**config.mk**
```make
export PLATFORM = ihp-sg13g2
export DESIGN_NAME = pixel_scheduler
export DESIGN_NICKNAME = d
export VERILOG_FILES = /design/src/rtl/pixel_scheduler.sv
export SDC_FILE = /design/constraint.sdc
export NUM_CORES = 1
export LEC_CHECK = 0
export ABC_AREA = 1
export CELL_PAD_IN_SITES_DETAIL_PLACEMENT = 1
export CELL_PAD_IN_SITES_GLOBAL_PLACEMENT = 1
export CORE_MARGIN = 22
export CORE_UTILIZATION = 47
export DETAILED_ROUTE_END_ITERATION = 12
export DONT_BUFFER_PORTS = 1
export GPL_TIMING_DRIVEN = 0
export HOLD_SLACK_MARGIN = 0.03
export PLACE_DENSITY_LB_ADDON = 0.1
export SLEW_MARGIN = 20
export SYNTH_ARGS = -nofsm -noshare
export SYNTH_HDL_FRONTEND = slang
export SYNTH_SLANG_ARGS = --single-unit
```
**constraint.sdc**
```tcl
create_clock -name clk_100mhz -period 2.15 [get_ports clk_100mhz]
set_clock_uncertainty 0.15 [all_clocks]
set_input_delay 0 -clock clk_100mhz [delete_from_list [all_inputs] [get_ports clk_100mhz]]
set_output_delay 0 -clock clk_100mhz [all_outputs]
set_load 0.05 [all_outputs]
```
**src/rtl/pixel_scheduler.sv**
```systemverilog
// pixel_scheduler: waits for a quiet, loaded scene, snapshots camera/light,
// then raster-scans WIDTH x HEIGHT pixel coordinates to the ray generator.
//
// Handshake (pix_*): a transfer happens on a rising edge where
// pix_valid && pix_ready. While pix_valid is high and pix_ready is low,
// pix_x, pix_y, pix_last, frame_camera and frame_light hold stable, and
// pix_valid only drops after a transfer, on abort, or on reset.

package pixel_scheduler_pkg;
  typedef struct packed {
    logic [15:0] pos_x;
    logic [15:0] pos_y;
    logic [15:0] pos_z;
    logic [15:0] yaw;
  } Camera;

  typedef struct packed {
    logic [15:0] pos_x;
    logic [15:0] pos_y;
    logic [15:0] pos_z;
    logic [15:0] intensity;
  } Light;

  typedef enum logic [1:0] {
    S_IDLE     = 2'd0,
    S_WAIT_MEM = 2'd1,
    S_SCAN     = 2'd2,
    S_DONE     = 2'd3
  } state_t;
endpackage

module pixel_scheduler
  import pixel_scheduler_pkg::*;
#(
  parameter int WIDTH  = 320,
  parameter int HEIGHT = 240,
  parameter int XW     = (WIDTH  > 1) ? $clog2(WIDTH)  : 1,
  parameter int YW     = (HEIGHT > 1) ? $clog2(HEIGHT) : 1,
  parameter int FCW    = 16
) (
  input  logic           clk_100mhz,
  input  logic           rst,
  input  logic           start,
  input  logic           abort,
  input  logic           mem_ready,
  input  logic           execInst_valid,
  input  Camera          cur_camera,
  input  Light           cur_light,
  output logic           pix_valid,
  input  logic           pix_ready,
  output logic [XW-1:0]  pix_x,
  output logic [YW-1:0]  pix_y,
  output logic           pix_last,
  output Camera          frame_camera,
  output Light           frame_light,
  output logic           busy,
  output logic           frame_done,
  output logic [FCW-1:0] frame_count,
  output logic [1:0]     dbg_state
);

  localparam logic [XW-1:0] X_MAX = XW'(WIDTH - 1);
  localparam logic [YW-1:0] Y_MAX = YW'(HEIGHT - 1);

  state_t           r_state;
  state_t           w_next_state;
  logic             r_pix_valid;
  logic [XW-1:0]    r_pix_x;
  logic [YW-1:0]    r_pix_y;
  Camera            r_frame_camera;
  Light             r_frame_light;
  logic [FCW-1:0]   r_frame_count;

  logic             w_xfer;
  logic             w_row_end;
  logic             w_frame_end;
  logic             w_scene_quiet;

  assign w_xfer        = r_pix_valid && pix_ready;
  assign w_row_end     = (r_pix_x == X_MAX);
  assign w_frame_end   = w_row_end && (r_pix_y == Y_MAX);
  assign w_scene_quiet = mem_ready && !execInst_valid;

  // State register; reset drops any frame in flight.
  always_ff @(posedge clk_100mhz) begin
    if (!rst) begin
      r_state <= S_IDLE;
    end else begin
      r_state <= w_next_state;
    end
  end

  // Next-state logic; abort wins over a simultaneous transfer or start.
  always_comb begin
    w_next_state = r_state;
    case (r_state)
      S_IDLE: begin
        if (start && !abort) w_next_state = S_WAIT_MEM;
      end
      S_WAIT_MEM: begin
        if (abort)              w_next_state = S_IDLE;
        else if (w_scene_quiet) w_next_state = S_SCAN;
      end
      S_SCAN: begin
        if (abort)                        w_next_state = S_IDLE;
        else if (w_xfer && w_frame_end)   w_next_state = S_DONE;
      end
      S_DONE: begin
        w_next_state = S_IDLE;
      end
      default: w_next_state = S_IDLE;
    endcase
  end

  // Datapath: snapshot on scan entry, raster advance on transfer, frame counter.
  always_ff @(posedge clk_100mhz) begin
    if (!rst) begin
      r_pix_valid    <= 1'b0;
      r_pix_x        <= '0;
      r_pix_y        <= '0;
      r_frame_camera <= '0;
      r_frame_light  <= '0;
      r_frame_count  <= '0;
    end else begin
      case (r_state)
        S_WAIT_MEM: begin
          if (!abort && w_scene_quiet) begin
            r_frame_camera <= cur_camera;
            r_frame_light  <= cur_light;
            r_pix_x        <= '0;
            r_pix_y        <= '0;
            r_pix_valid    <= 1'b1;
          end
        end
        S_SCAN: begin
          if (abort) begin
            r_pix_valid <= 1'b0;
          end else if (w_xfer) begin
            if (w_frame_end) begin
              // Coordinates park on the final pixel.
              r_pix_valid <= 1'b0;
            end else if (w_row_end) begin
              r_pix_x <= '0;
              r_pix_y <= r_pix_y + YW'(1);
            end else begin
              r_pix_x <= r_pix_x + XW'(1);
            end
          end
        end
        S_DONE: begin
          r_frame_count <= r_frame_count + FCW'(1);
        end
        default: begin
        end
      endcase
    end
  end

  // Outputs decoded from state and datapath registers.
  always_comb begin
    busy         = (r_state != S_IDLE);
    frame_done   = (r_state == S_DONE);
    pix_valid    = r_pix_valid;
    pix_x        = r_pix_x;
    pix_y        = r_pix_y;
    pix_last     = r_pix_valid && w_frame_end;
    frame_camera = r_frame_camera;
    frame_light  = r_frame_light;
    frame_count  = r_frame_count;
    dbg_state    = r_state;
  end

endmodule

```
==> impl_metrics.csv, run 1 <==
group,metric,value,unit
layout,final_nets,1459,
setup_path,path_class,"flop to flop",
logic_synthesis,synth_area_leader_cell,"dfrbpq_1",
min_path,min_path_type,"primary input to flop",
placed_design,dpl-instance-area,14440,um^2
grt,grtUsageTotal,15.29,%
floorplan,row_count,43,
timing,period_share,101.2,%
routing,wl_metal2,30260,um
setup_path,crit_path_end_kind,"flop",
logic_synthesis,yosys-top-cells-count,"inv_1 (167), dfrbpq_1 (164), a21oi_1 (143)",
cts,cts_tree,"built",
setup_path,cpPeakStageDelay,0.34,ns
timing,setup_slack,-0.02491,ns
logic_synthesis,yosys_register_bits,164,
floorplan,die_y,209.8,um
routing,routedWlPerCell,45.96,um
setup_path,crit_cells,11,
logic_synthesis,synth_xor_area_share,0.1124,%
floorplan,core_area,26920,um^2
logic_synthesis,synth_compound_area_share,19.75,%
logic_synthesis,ys_types,26,
routing,vias_per_cell,6.710,
timing,finalSetupViolCount,4,
logic_synthesis,yosys.area_share.simple,8.104,%
cts,insertion_delay,0.38,ns
logic_synthesis,synthMuxAreaShare,0,%
setup_path,worstSetupStartpointType,"flop",
routing,routed_wl,60940,um
floorplan,die_area,44010,um^2
setup_path,crit_arrival,2.24,ns
placed_design,routabilityCongestion,0.6170,
status,status,"finished with violations",
logic_synthesis,avgSynthCellArea,16.52,um^2
cts,cts_buffer_depth,3,
routing,wl_metal4,7119,um
routing,drcViolationCount,0,
timing,tightest_slew,0.5040,ns
layout,syn2layout_area_growth,58.97,%
pwr,max-vdd-ir-drop,9008,uV
pwr,power.total,0.008680,W
logic_synthesis,synth_warnings,1,
floorplan,die_width,209.8,um
logic_synthesis,synth.most_common_cell,"inv_1",
logic_synthesis,yosys.area.top_type_share,62.19,%
cts,cts_buffers,49,
cts,clkSinkCount,164,
timing,finalCriticalPeriod,2.175,ns
layout,instances_no_fill,1326,
timing,max_freq,459.8,MHz
pwr,leakage,408.4,nW
routing,wl_metal3,23410,um
status,violations,"max-fanout violations, negative setup slack",
layout,fillers,1623,
setup_path,reg2regPathDepth,11,
setup_path,cp_top_family,"simple AND/OR/NAND/NOR gates",
cts,clk_pin_slew_worst_paths,0.03,ns
run,max_cap_viol_count,0,
placed_design,port_buffers,0,
setup_path,cp_slowest_cell,"dfrbpq_1",
timing,hold_viol,0,
logic_synthesis,seq_area_frac_synth,62.19,%
min_path,min_path_cells,3,
setup_path,worst-path-max-fanout,4,
placed_design,hpwlAfterDp,29020,um
floorplan,ioPinCount,302,
logic_synthesis,netlist_area,12920,um^2
timing,drv_fanout,1,
grt,grt_pass1_vias,8061,
grt,antenna_found_initial,0,
layout,drive_gt1_share,6.637,%
grt,grt_max_degree,17,
floorplan,tap_cells,0,
timing,drv_slew,0,
logic_synthesis,syn-instance-count,782,
floorplan,initial_core_util,47.99,%
setup_path,crit_chain,"nand2_1, nor2_2, nand4_1, nor3_2, nand4_1, buf_2, nor2_2, nand2_2, nor2b_2, nor2_1, nor3_1",
routing,vias,8898,
logic_synthesis,synthTopCellsByArea,"dfrbpq_1 (62%), a21oi_1 (10%), o21ai_1 (9.4%), inv_1 (7.0%), buf_1 (2.6%)",
routing,dr.pass1.iters,4,
grt,grt_overflow,0,
pwr,powerDensity,422.7,nW/um^2
setup_path,crit_required,2.21,ns
layout,final_area,20540,um^2
placed_design,pre_cts_ws,-0.08087,ns
grt,grt_first_pass_wirelength,72860,um
logic_synthesis,synth_comb_area_leader,"compound AO/OA/AOI/OAI gates",
setup_path,worst-path-buf-inv,1,
routing,drtAntennaViolNets,0,
placed_design,dp.cells,991,
cts,cts_htree_levels,5,
routing,drtIter0Drc,1016,
cts,root_buffer,"buf_8",
timing,max_slew_margin,79.90,%
layout,diodes,0,
logic_synthesis,synth_ff_type,"dfrbpq_1",
metrics by stage:
stage               setup TNS, ns  hold WS, ns  utilization (%)
finish                   -0.04016      0.07936            76.30
global route               -5.783      0.05189            76.30
CTS                             0      -0.4202            72.15
detailed placement         -2.652     -0.04474            53.63
global placement                0     -0.04765            52.39
floorplan                       0     -0.05068                -
per-layer routing:
metal,track usage (%),part of all wire [%],vias to the layer above
Metal5,0,0.26,-
Metal4,2.047,12,13
Metal3,21.15,38,715
Metal2,40.48,50,4581
Metal1,-,-,3589
where the power goes:
part | internal (W) | total [W] | switching (W)
registers | 0.00429 | 0.00455 | 0.000269
logic | 0.000352 | 0.000710 | 0.000358
clock network | 0.00222 | 0.00342 | 0.00120
total | 0.00685 | 0.00868 | 0.00183
sequential cells by signal, summed over array words and instances (netlist names):
register,count
dbg_state,2
pix_x,9
frame_camera,64
frame_light,64
pix_y,8
pix_valid,1
frame_count,16
worst paths after layout:
kind | start | to | slack, ns
max | frame_count[0] | frame_count[13] | -0.02
min | cur_camera[40] | frame_camera[40] | 0.08
max reg2reg | frame_count[0] | frame_count[13] | -0.02
min reg2reg | pix_y[7] | pix_y[7] | 0.26
placed cells by master (no fill, tap or decap), types with 12 or more instances in the layout:
cell type	netlist	layout
a21oi_1	143	143
buf_1	46	88
buf_16	0	16
buf_2	0	13
buf_8	0	33
dfrbpq_1	164	152
dfrbpq_2	0	12
dlygate4sd3_1	0	273
inv_1	167	171
nand2_1	21	21
nand3_1	13	13
nor2_1	35	35
nor3_1	30	29
o21ai_1	134	134
tiehi	1	164
tightest hold or removal path: stages:
cell and delay, ns:
dlygate4sd3_1 0.40, inv_1 0.06, a21oi_1 0.10
layout make-up:
type / count / area (um^2) / share of cell area (%)
plain buffers: 47 / 348.4 / 1.696
tie cells: 164 / 1190 / 5.796
inverters: 168 / 916.3 / 4.462
clock buffers: 49 / 1504 / 7.324
flip-flops and latches: 164 / 8056 / 39.23
clock inverters: 4 / 21.77 / 0.1060
multi-input cells: 402 / 3620 / 17.63
repair buffers: 328 / 4881 / 23.77
timing repair:
item,in CTS,in global routing
hold buffers,211,62
pin swaps,0,1
resized for setup,4,21
endpoints found under the setup margin,69,99
setup buffers,0,9
cloned,0,0
hold endpoints to repair,144,46
kinds of logic (layout without fill, tap and decap cells):
group,count (synthesis),in the layout
AOI/OAI and AO/OA,280,280
xor gates and xnor gates,1,1
buffers and inverters,215,596
DFF,164,164
other,1,164
and+or+nand+nor,121,121
(Power assumes the default switching activity.)
==> run 2: changes to the inputs <==
REMOVE_ABC_BUFFERS = 1   (was default)
==> run 2 against run 1 <==
Net effect:
- critical path depth fell by 1
- cell count rose by 0.90%
- flip-flop and latch count did not move
- largest power group unchanged
- the flow finishes with violations (negative hold slack, max-fanout violations, negative setup slack)
- first-iteration DRC count fell by 3.3%
- cell area increased by 3.2%
- maximum frequency down 16%
- setup slack worse by 0.42 ns
- combinational power grew 5.2%
==> impl_metrics.csv, run 2 (synthesis results as in run 1) <==
group,metric,value,unit
cts,cts_htree_levels,5,
timing,drv_slew,0,
routing,drtAntennaViolNets,0,
routing,vias,8956,
pwr,max-vdd-ir-drop,4405,uV
layout,layout_commonest_cell,"dlygate4sd3_1",
floorplan,row_count,43,
grt,grtUsagemetal3,18.48,%
placed_design,routabilityCongestion,0.6050,
routing,vias_per_cell,6.694,
pwr,p_switching,0.001832,W
floorplan,initial_core_util,47.99,%
floorplan,ioPinCount,302,
pwr,netSwitchingFraction,20.98,%
grt,grtUsageTotal,13.34,%
layout,syn2layout_area_growth,64.12,%
cts,cts_tree,"built",
pwr,comb_power_share,8.6,%
placed_design,port_buffers,0,
grt,grt-busiest-layer,"Metal2",
status,status,"finished with violations",
timing,max_freq,384.8,MHz
min_path,min_path_type,"primary input to flop",
setup_path,worst-path-max-fanout,8,
grt,grt_max_degree,137,
layout,final_nets,1471,
cts,cts_buffer_depth,3,
routing,drtIter0Drc,982,
floorplan,tap_cells,0,
timing,tightest_slew,0.4640,ns
grt,grt_pass1_vias,7560,
routing,routedWlPerCell,46.31,um
setup_path,crit_path_end_kind,"flop",
layout,drive_gt1_share,6.129,%
setup_path,worstSetupStartpointType,"flop",
pwr,seqPwrFrac,52.2,%
layout,fillers,1599,
placed_design,hpwlAfterDp,26090,um
routing,routed_wl,61960,um
floorplan,die_width,209.8,um
pwr,power.total,0.008731,W
pwr,p_int,0.006898,W
setup_path,crit_arrival,2.61,ns
grt,grt_overflow,0,
routing,dr.pass1.iters,5,
run,max_cap_viol_count,0,
layout,diodes,0,
timing,max_slew_margin,81.50,%
cts,root_buffer,"buf_8",
cts,cts_buffers,49,
status,violations,"negative hold slack, max-fanout violations, negative setup slack",
pwr,powerDensity,411.8,nW/um^2
timing,setup_slack,-0.4486,ns
timing,period_share,120.9,%
grt,grtUsagemetal4,1.244,%
setup_path,path_class,"flop to flop",
timing,finalCriticalPeriod,2.599,ns
timing,finalSetupViolCount,46,
pwr,pwr-share-clk,39.3,%
floorplan,die_area,44010,um^2
grt,antenna_found_initial,0,
cts,insertion_delay,0.37,ns
grt,grt_util_metal2,35.76,%
cts,clkSinkCount,164,
layout,final_util,78.77,%
timing,hold_viol,4,
layout,layout_common_cells,"dlygate4sd3_1 (334), inv_1 (171), tiehi (164)",
timing,drv_fanout,2,
cts,clk_pin_slew_worst_paths,0.03,ns
setup_path,crit_required,2.16,ns
pwr,leakage,370.4,nW
timing,hold_ws,-0.02787,ns
setup_path,ff2ff_setup_slack,-0.45,ns
grt,grt_first_pass_wirelength,64100,um
routing,drcViolationCount,0,
floorplan,die_y,209.8,um
floorplan,core_area,26920,um^2
==> run 2: final cells by class <==
cell class	count	area [um^2]	share of cell area, %
sequential	164	8043	37.94
clock inverter	4	21.77	0.1027
inverter	168	916.3	4.322
tie	164	1190	5.614
timing repair buffer	387	5899	27.82
clock buffer	49	1504	7.095
multi-input combinational	402	3627	17.11
==> run 2: worst max-delay path: stages, from the launching register on <==
cell	delay, ns
dfrbpq_2	0.29
inv_1	0.14
nor3_2	0.15
inv_1	0.07
nor2_2	0.10
buf_2	0.17
buf_1	0.18
buf_2	0.19
buf_1	0.32
o21ai_1	0.29
a21oi_1	0.34
==> run 2: worst paths after layout <==
kind | startpoint | end | depth (start not counted)
worst max-delay path | dbg_state[0] | frame_camera[51] | 10
worst min-delay path | rst | frame_light[10] | 3
worst max register to register | dbg_state[0] | frame_camera[51] | 10
worst min register to register | pix_y[1] | pix_y[1] | 2
==> run 2: power groups by stage <==
stage | logic, W | clock network, W | registers (W)
final | 0.000747 | 0.00343 | 0.00455
after global routing | 0.000782 | 0.00353 | 0.00456
after CTS | 0.000444 | 0.00325 | 0.00454
after detailed placement | 0.000231 | 0 | 0.00457
after global placement | 0.000242 | 0 | 0.00457
after floorplan | 0.000205 | 0 | 0.00453
==> run 2: through the flow <==
step | instance area [um^2] | instances | setup TNS (ns) | hold slack, ns | worst slack (ns)
2_1_floorplan | 13750 | 898 | -654.48 | -0.06293 | -5.264
3_3_place_gp | 13750 | 898 | -914.36 | -0.04894 | -7.560
3_5_place_dp | 14120 | 948 | -2.103 | -0.04539 | -0.3038
4_1_cts | 18960 | 1203 | 0 | -0.4271 | 0.01210
5_1_grt | 21200 | 1338 | -8.979 | 0.01500 | -0.5528
6_report | 21200 | 1338 | -2.652 | -0.02787 | -0.4486
==> run 2: repair_timing <==
action / CTS / global route
hold buffers: 202 / 133
resized for setup: 6 / 13
endpoints found under the setup margin: 17 / 52
cloned: 0 / 0
endpoints found under the hold margin: 157 / 98
setup buffers: 0 / 2
pin swaps: 0 / 1
==> run 2: layer usage <==
metal	share of wire, %	wire length, um
Metal2	50	31010
Metal3	39	23900
Metal4	11	6899
Metal5	0.25	153
==> run 3: changes to the inputs <==
CORE_ASPECT_RATIO = 0.7   (was default)
TNS_END_PERCENT = 100   (was default)
==> run 3 against run 2 <==
Net effect:
- the flow now stops in global routing (5_1_grt)
- synthesized area stayed put
- synthesized cell count stayed put
==> impl_metrics.csv, run 3 <==
group,metric,value,unit
logic_synthesis,syn-instance-count,782,
timing,worst_endpoint,"frame_camera[23]$_SDFFE_PN0P_/D",
cts,cts_buffer_depth,3,
placed_design,port_buffers,0,
logic_synthesis,synthTopCellsByArea,"dfrbpq_1 (62%), a21oi_1 (10%), o21ai_1 (9.4%), inv_1 (7.0%), buf_1 (2.6%)",
floorplan,die_y,182.7,um
floorplan,row_count,36,
placed_design,hpwlAfterDp,26770,um
placed_design,pre_cts_ws,-0.3813,ns
logic_synthesis,yosys-top-cells-count,"inv_1 (167), dfrbpq_1 (164), a21oi_1 (143)",
cts,root_buffer,"buf_8",
placed_design,dp.cells,950,
floorplan,die_width,242.2,um
grt,grt_max_degree,137,
cts,cts_htree_levels,5,
cts,cts_buffers,49,
placed_design,routabilityCongestion,0.5959,
timing,worstEpCategory,"register input",
floorplan,ioPinCount,302,
logic_synthesis,netlist_area,12920,um^2
logic_synthesis,avgSynthCellArea,16.52,um^2
cts,clkSinkCount,164,
status,error,"[ERROR DPL-0033] detailed placement checks failed during check placement.",
logic_synthesis,yosys_register_bits,164,
grt,antenna_found_initial,0,
logic_synthesis,synth_warnings,1,
status,haltStage,"global routing (5_1_grt)",
logic_synthesis,yosys.area.top_type_share,62.19,%
logic_synthesis,ys_types,26,
logic_synthesis,synth_ff_type,"dfrbpq_1",
logic_synthesis,synth_area_leader_cell,"dfrbpq_1",
logic_synthesis,seq_area_frac_synth,62.19,%
status,status,"did not finish",
floorplan,initial_core_util,48.00,%
logic_synthesis,synth.most_common_cell,"inv_1",
==> run 3: through the flow <==
stage	hold slack [ns]	instance area, um^2
floorplan	-0.06293	13750
global placement	-0.04865	13750
detailed placement	-0.04584	14130
CTS	-0.4247	19000
==> run 3: kinds of logic after synthesis <==
logic type,synth area share [%]
DFF,62.19
AOI/OAI and AO/OA,19.75
xor gates and xnor gates,0.1124
other,0.05618
buffers and inverters,9.789
and+or+nand+nor,8.104
==> run 3: repair_timing <==
action | CTS
hold buffers | 203
gates resized for setup | 7
endpoints found under the hold margin | 151
setup buffers | 1
setup endpoints to repair | 38
==> run 4: changes to the inputs <==
CELL_PAD_IN_SITES_DETAIL_PLACEMENT = default   (was 1)
CELL_PAD_IN_SITES_GLOBAL_PLACEMENT = default   (was 1)
CORE_ASPECT_RATIO = default   (was 0.7)
CORE_UTILIZATION = 40   (was 47)
HOLD_SLACK_MARGIN = default   (was 0.03)
PLACE_DENSITY_LB_ADDON = 0.15   (was 0.1)
==> run 4 against run 3 <==
Net effect:
- the flow now finishes, with violations (negative hold slack, max-fanout violations)
==> impl_metrics.csv, run 4 (synthesis results as in run 1) <==
group,metric,value,unit
status,status,"finished with violations",
status,violations,"negative hold slack, max-fanout violations",
grt,grt_overflow,0,
routing,drcViolationCount,0,
setup_path,r2r-end,"pix_y[6]",
placed_design,pre_cts_ws,-0.2885,ns
grt,grt_pass1_vias,6456,
timing,finalCriticalPeriod,2.039,ns
layout,final_area,20910,um^2
timing,tightest_slew,0.4761,ns
timing,drv_slew,0,
grt,antenna_found_initial,0,
layout,final_nets,1450,
layout,diodes,0,
timing,hold_viol,45,
pwr,max-vdd-ir-drop,6356,uV
timing,finalSetupViolCount,0,
floorplan,die_y,223.7,um
placed_design,port_buffers,0,
placed_design,hpwlAfterDp,23290,um
cts,root_buffer,"buf_8",
setup_path,path_class,"flop to flop",
setup_path,critPathLaunch,"dbg_state[0]",
timing,max_slew_margin,81.01,%
routing,drtAntennaViolNets,0,
routing,vias,6922,
grt,grt_max_degree,137,
min_path,min_path_type,"primary input to flop",
layout,fillers,1449,
cts,clk_pin_slew_worst_paths,0.03,ns
cts,cts_buffer_depth,3,
floorplan,die_area,50050,um^2
timing,max_freq,490.4,MHz
floorplan,ioPinCount,302,
grt,grtUsageTotal,8.861,%
layout,syn2layout_area_growth,61.85,%
floorplan,tap_cells,0,
layout,drive_gt1_share,6.682,%
timing,period_share,94.84,%
cts,cts_buffers,49,
setup_path,worstSetupStartpointType,"flop",
min_path,min_to,"frame_camera[56]",
placed_design,routabilityCongestion,0.5915,
floorplan,initial_core_util,40.51,%
setup_path,worst-path-max-fanout,8,
routing,vias_per_cell,5.256,
cts,clkSinkCount,164,
routing,dr.pass1.iters,4,
layout,layout_common_cells,"dlygate4sd3_1 (317), inv_1 (171), tiehi (164)",
timing,rsz0062_at_grt,"yes",
timing,hold_ws,-0.04140,ns
pwr,power.total,0.008380,W
pwr,leakage,889.1,nW
cts,insertion_delay,0.36,ns
layout,layout_commonest_cell,"dlygate4sd3_1",
pwr,powerDensity,400.8,nW/um^2
timing,setup_slack,0.1109,ns
cts,cts_htree_levels,5,
routing,routed_wl,37060,um
cts,cts_tree,"built",
cts,cts_setup_buffers,0,
grt,grt_first_pass_wirelength,49820,um
setup_path,crit_path_end_kind,"flop",
floorplan,die_width,223.7,um
min_path,hp-start,"rst",
routing,routedWlPerCell,28.14,um
setup_path,crit_required,2.23,ns
run,max_cap_viol_count,0,
timing,drv_fanout,2,
floorplan,core_area,31890,um^2
floorplan,row_count,47,
min_path,min_path_cells,3,
setup_path,ff2ff_setup_slack,0.11,ns
placed_design,dpl-instance-area,14100,um^2
setup_path,crit_arrival,2.12,ns
routing,drtIter0Drc,359,
setup_path,r2r_start,"dbg_state[0]",
setup_path,reg2regPathDepth,14,
[run 4: power by group]
group	internal [W]	switching, W
sequential	0.00429	0.000249
clock	0.00221	0.00101
combinational	0.000378	0.000246
total	0.00688	0.00150
[run 4: worst max-delay path, stage by stage (launching register included)]
cell      delay [ns]
dfrbpq_2        0.28
inv_1           0.09
nor3_2          0.14
inv_1           0.06
nor2_1          0.06
buf_2           0.12
buf_1           0.13
buf_2           0.16
inv_1           0.12
nand2_2         0.11
nand2_2         0.09
buf_2           0.13
inv_2           0.06
nand3_1         0.10
a22oi_1         0.10
[run 4: cell type report]
class	instances	area (um^2)	area share (%)
sequential	164	8041	38.46
timing repair buffer	366	5612	26.84
multi-input combinational	402	3623	17.33
clock buffer	49	1504	7.194
tie	164	1190	5.692
inverter	168	916.3	4.382
clock inverter	4	21.77	0.1041
[run 4: through the flow]
| step | utilization [%] | hold WS, ns | TNS [ns] | std cells |
|---|---|---|---|---|
| detailed placement | 44.21 | -0.04724 | -5.317 | 946 |
| floorplan | - | -0.06293 | -654.48 | 898 |
| CTS | 59.39 | -0.4321 | 0 | 1201 |
| global route | 65.56 | 0.01415 | -0.4121 | 1317 |
| finish | 65.56 | -0.04140 | 0 | 1317 |
| global placement | 43.12 | -0.04924 | -994.16 | 898 |
[run 4: how the worst max path moves through the flow]
stage / endpoint / slack, ns / depth (start not counted)
after floorplan: pix_y[5] / -5.26 / 11
after global routing: pix_y[6] / -0.06 / 14
after global placement: pix_y[5] / -8.00 / 11
final: pix_y[6] / 0.11 / 14
after detailed placement: pix_y[6] / -0.29 / 14
after CTS: frame_camera[61] / 0.04 / 10
[run 4: repair_timing]
action,in CTS,in global routing
gates resized for setup,5,22
hold endpoints to repair,157,111
hold buffers,202,116
setup endpoints to repair,37,44
cloned,0,0
[run 4: routing by layer]
metal   global-route usage [%]  vias to the layer above  wire length (um)
Metal5                       0                        -                 0
Metal3                   13.77                      154             15760
Metal2                   22.47                     3200             20160
Metal1                       -                     3568                 -
Metal4                  0.2011                        0              1146
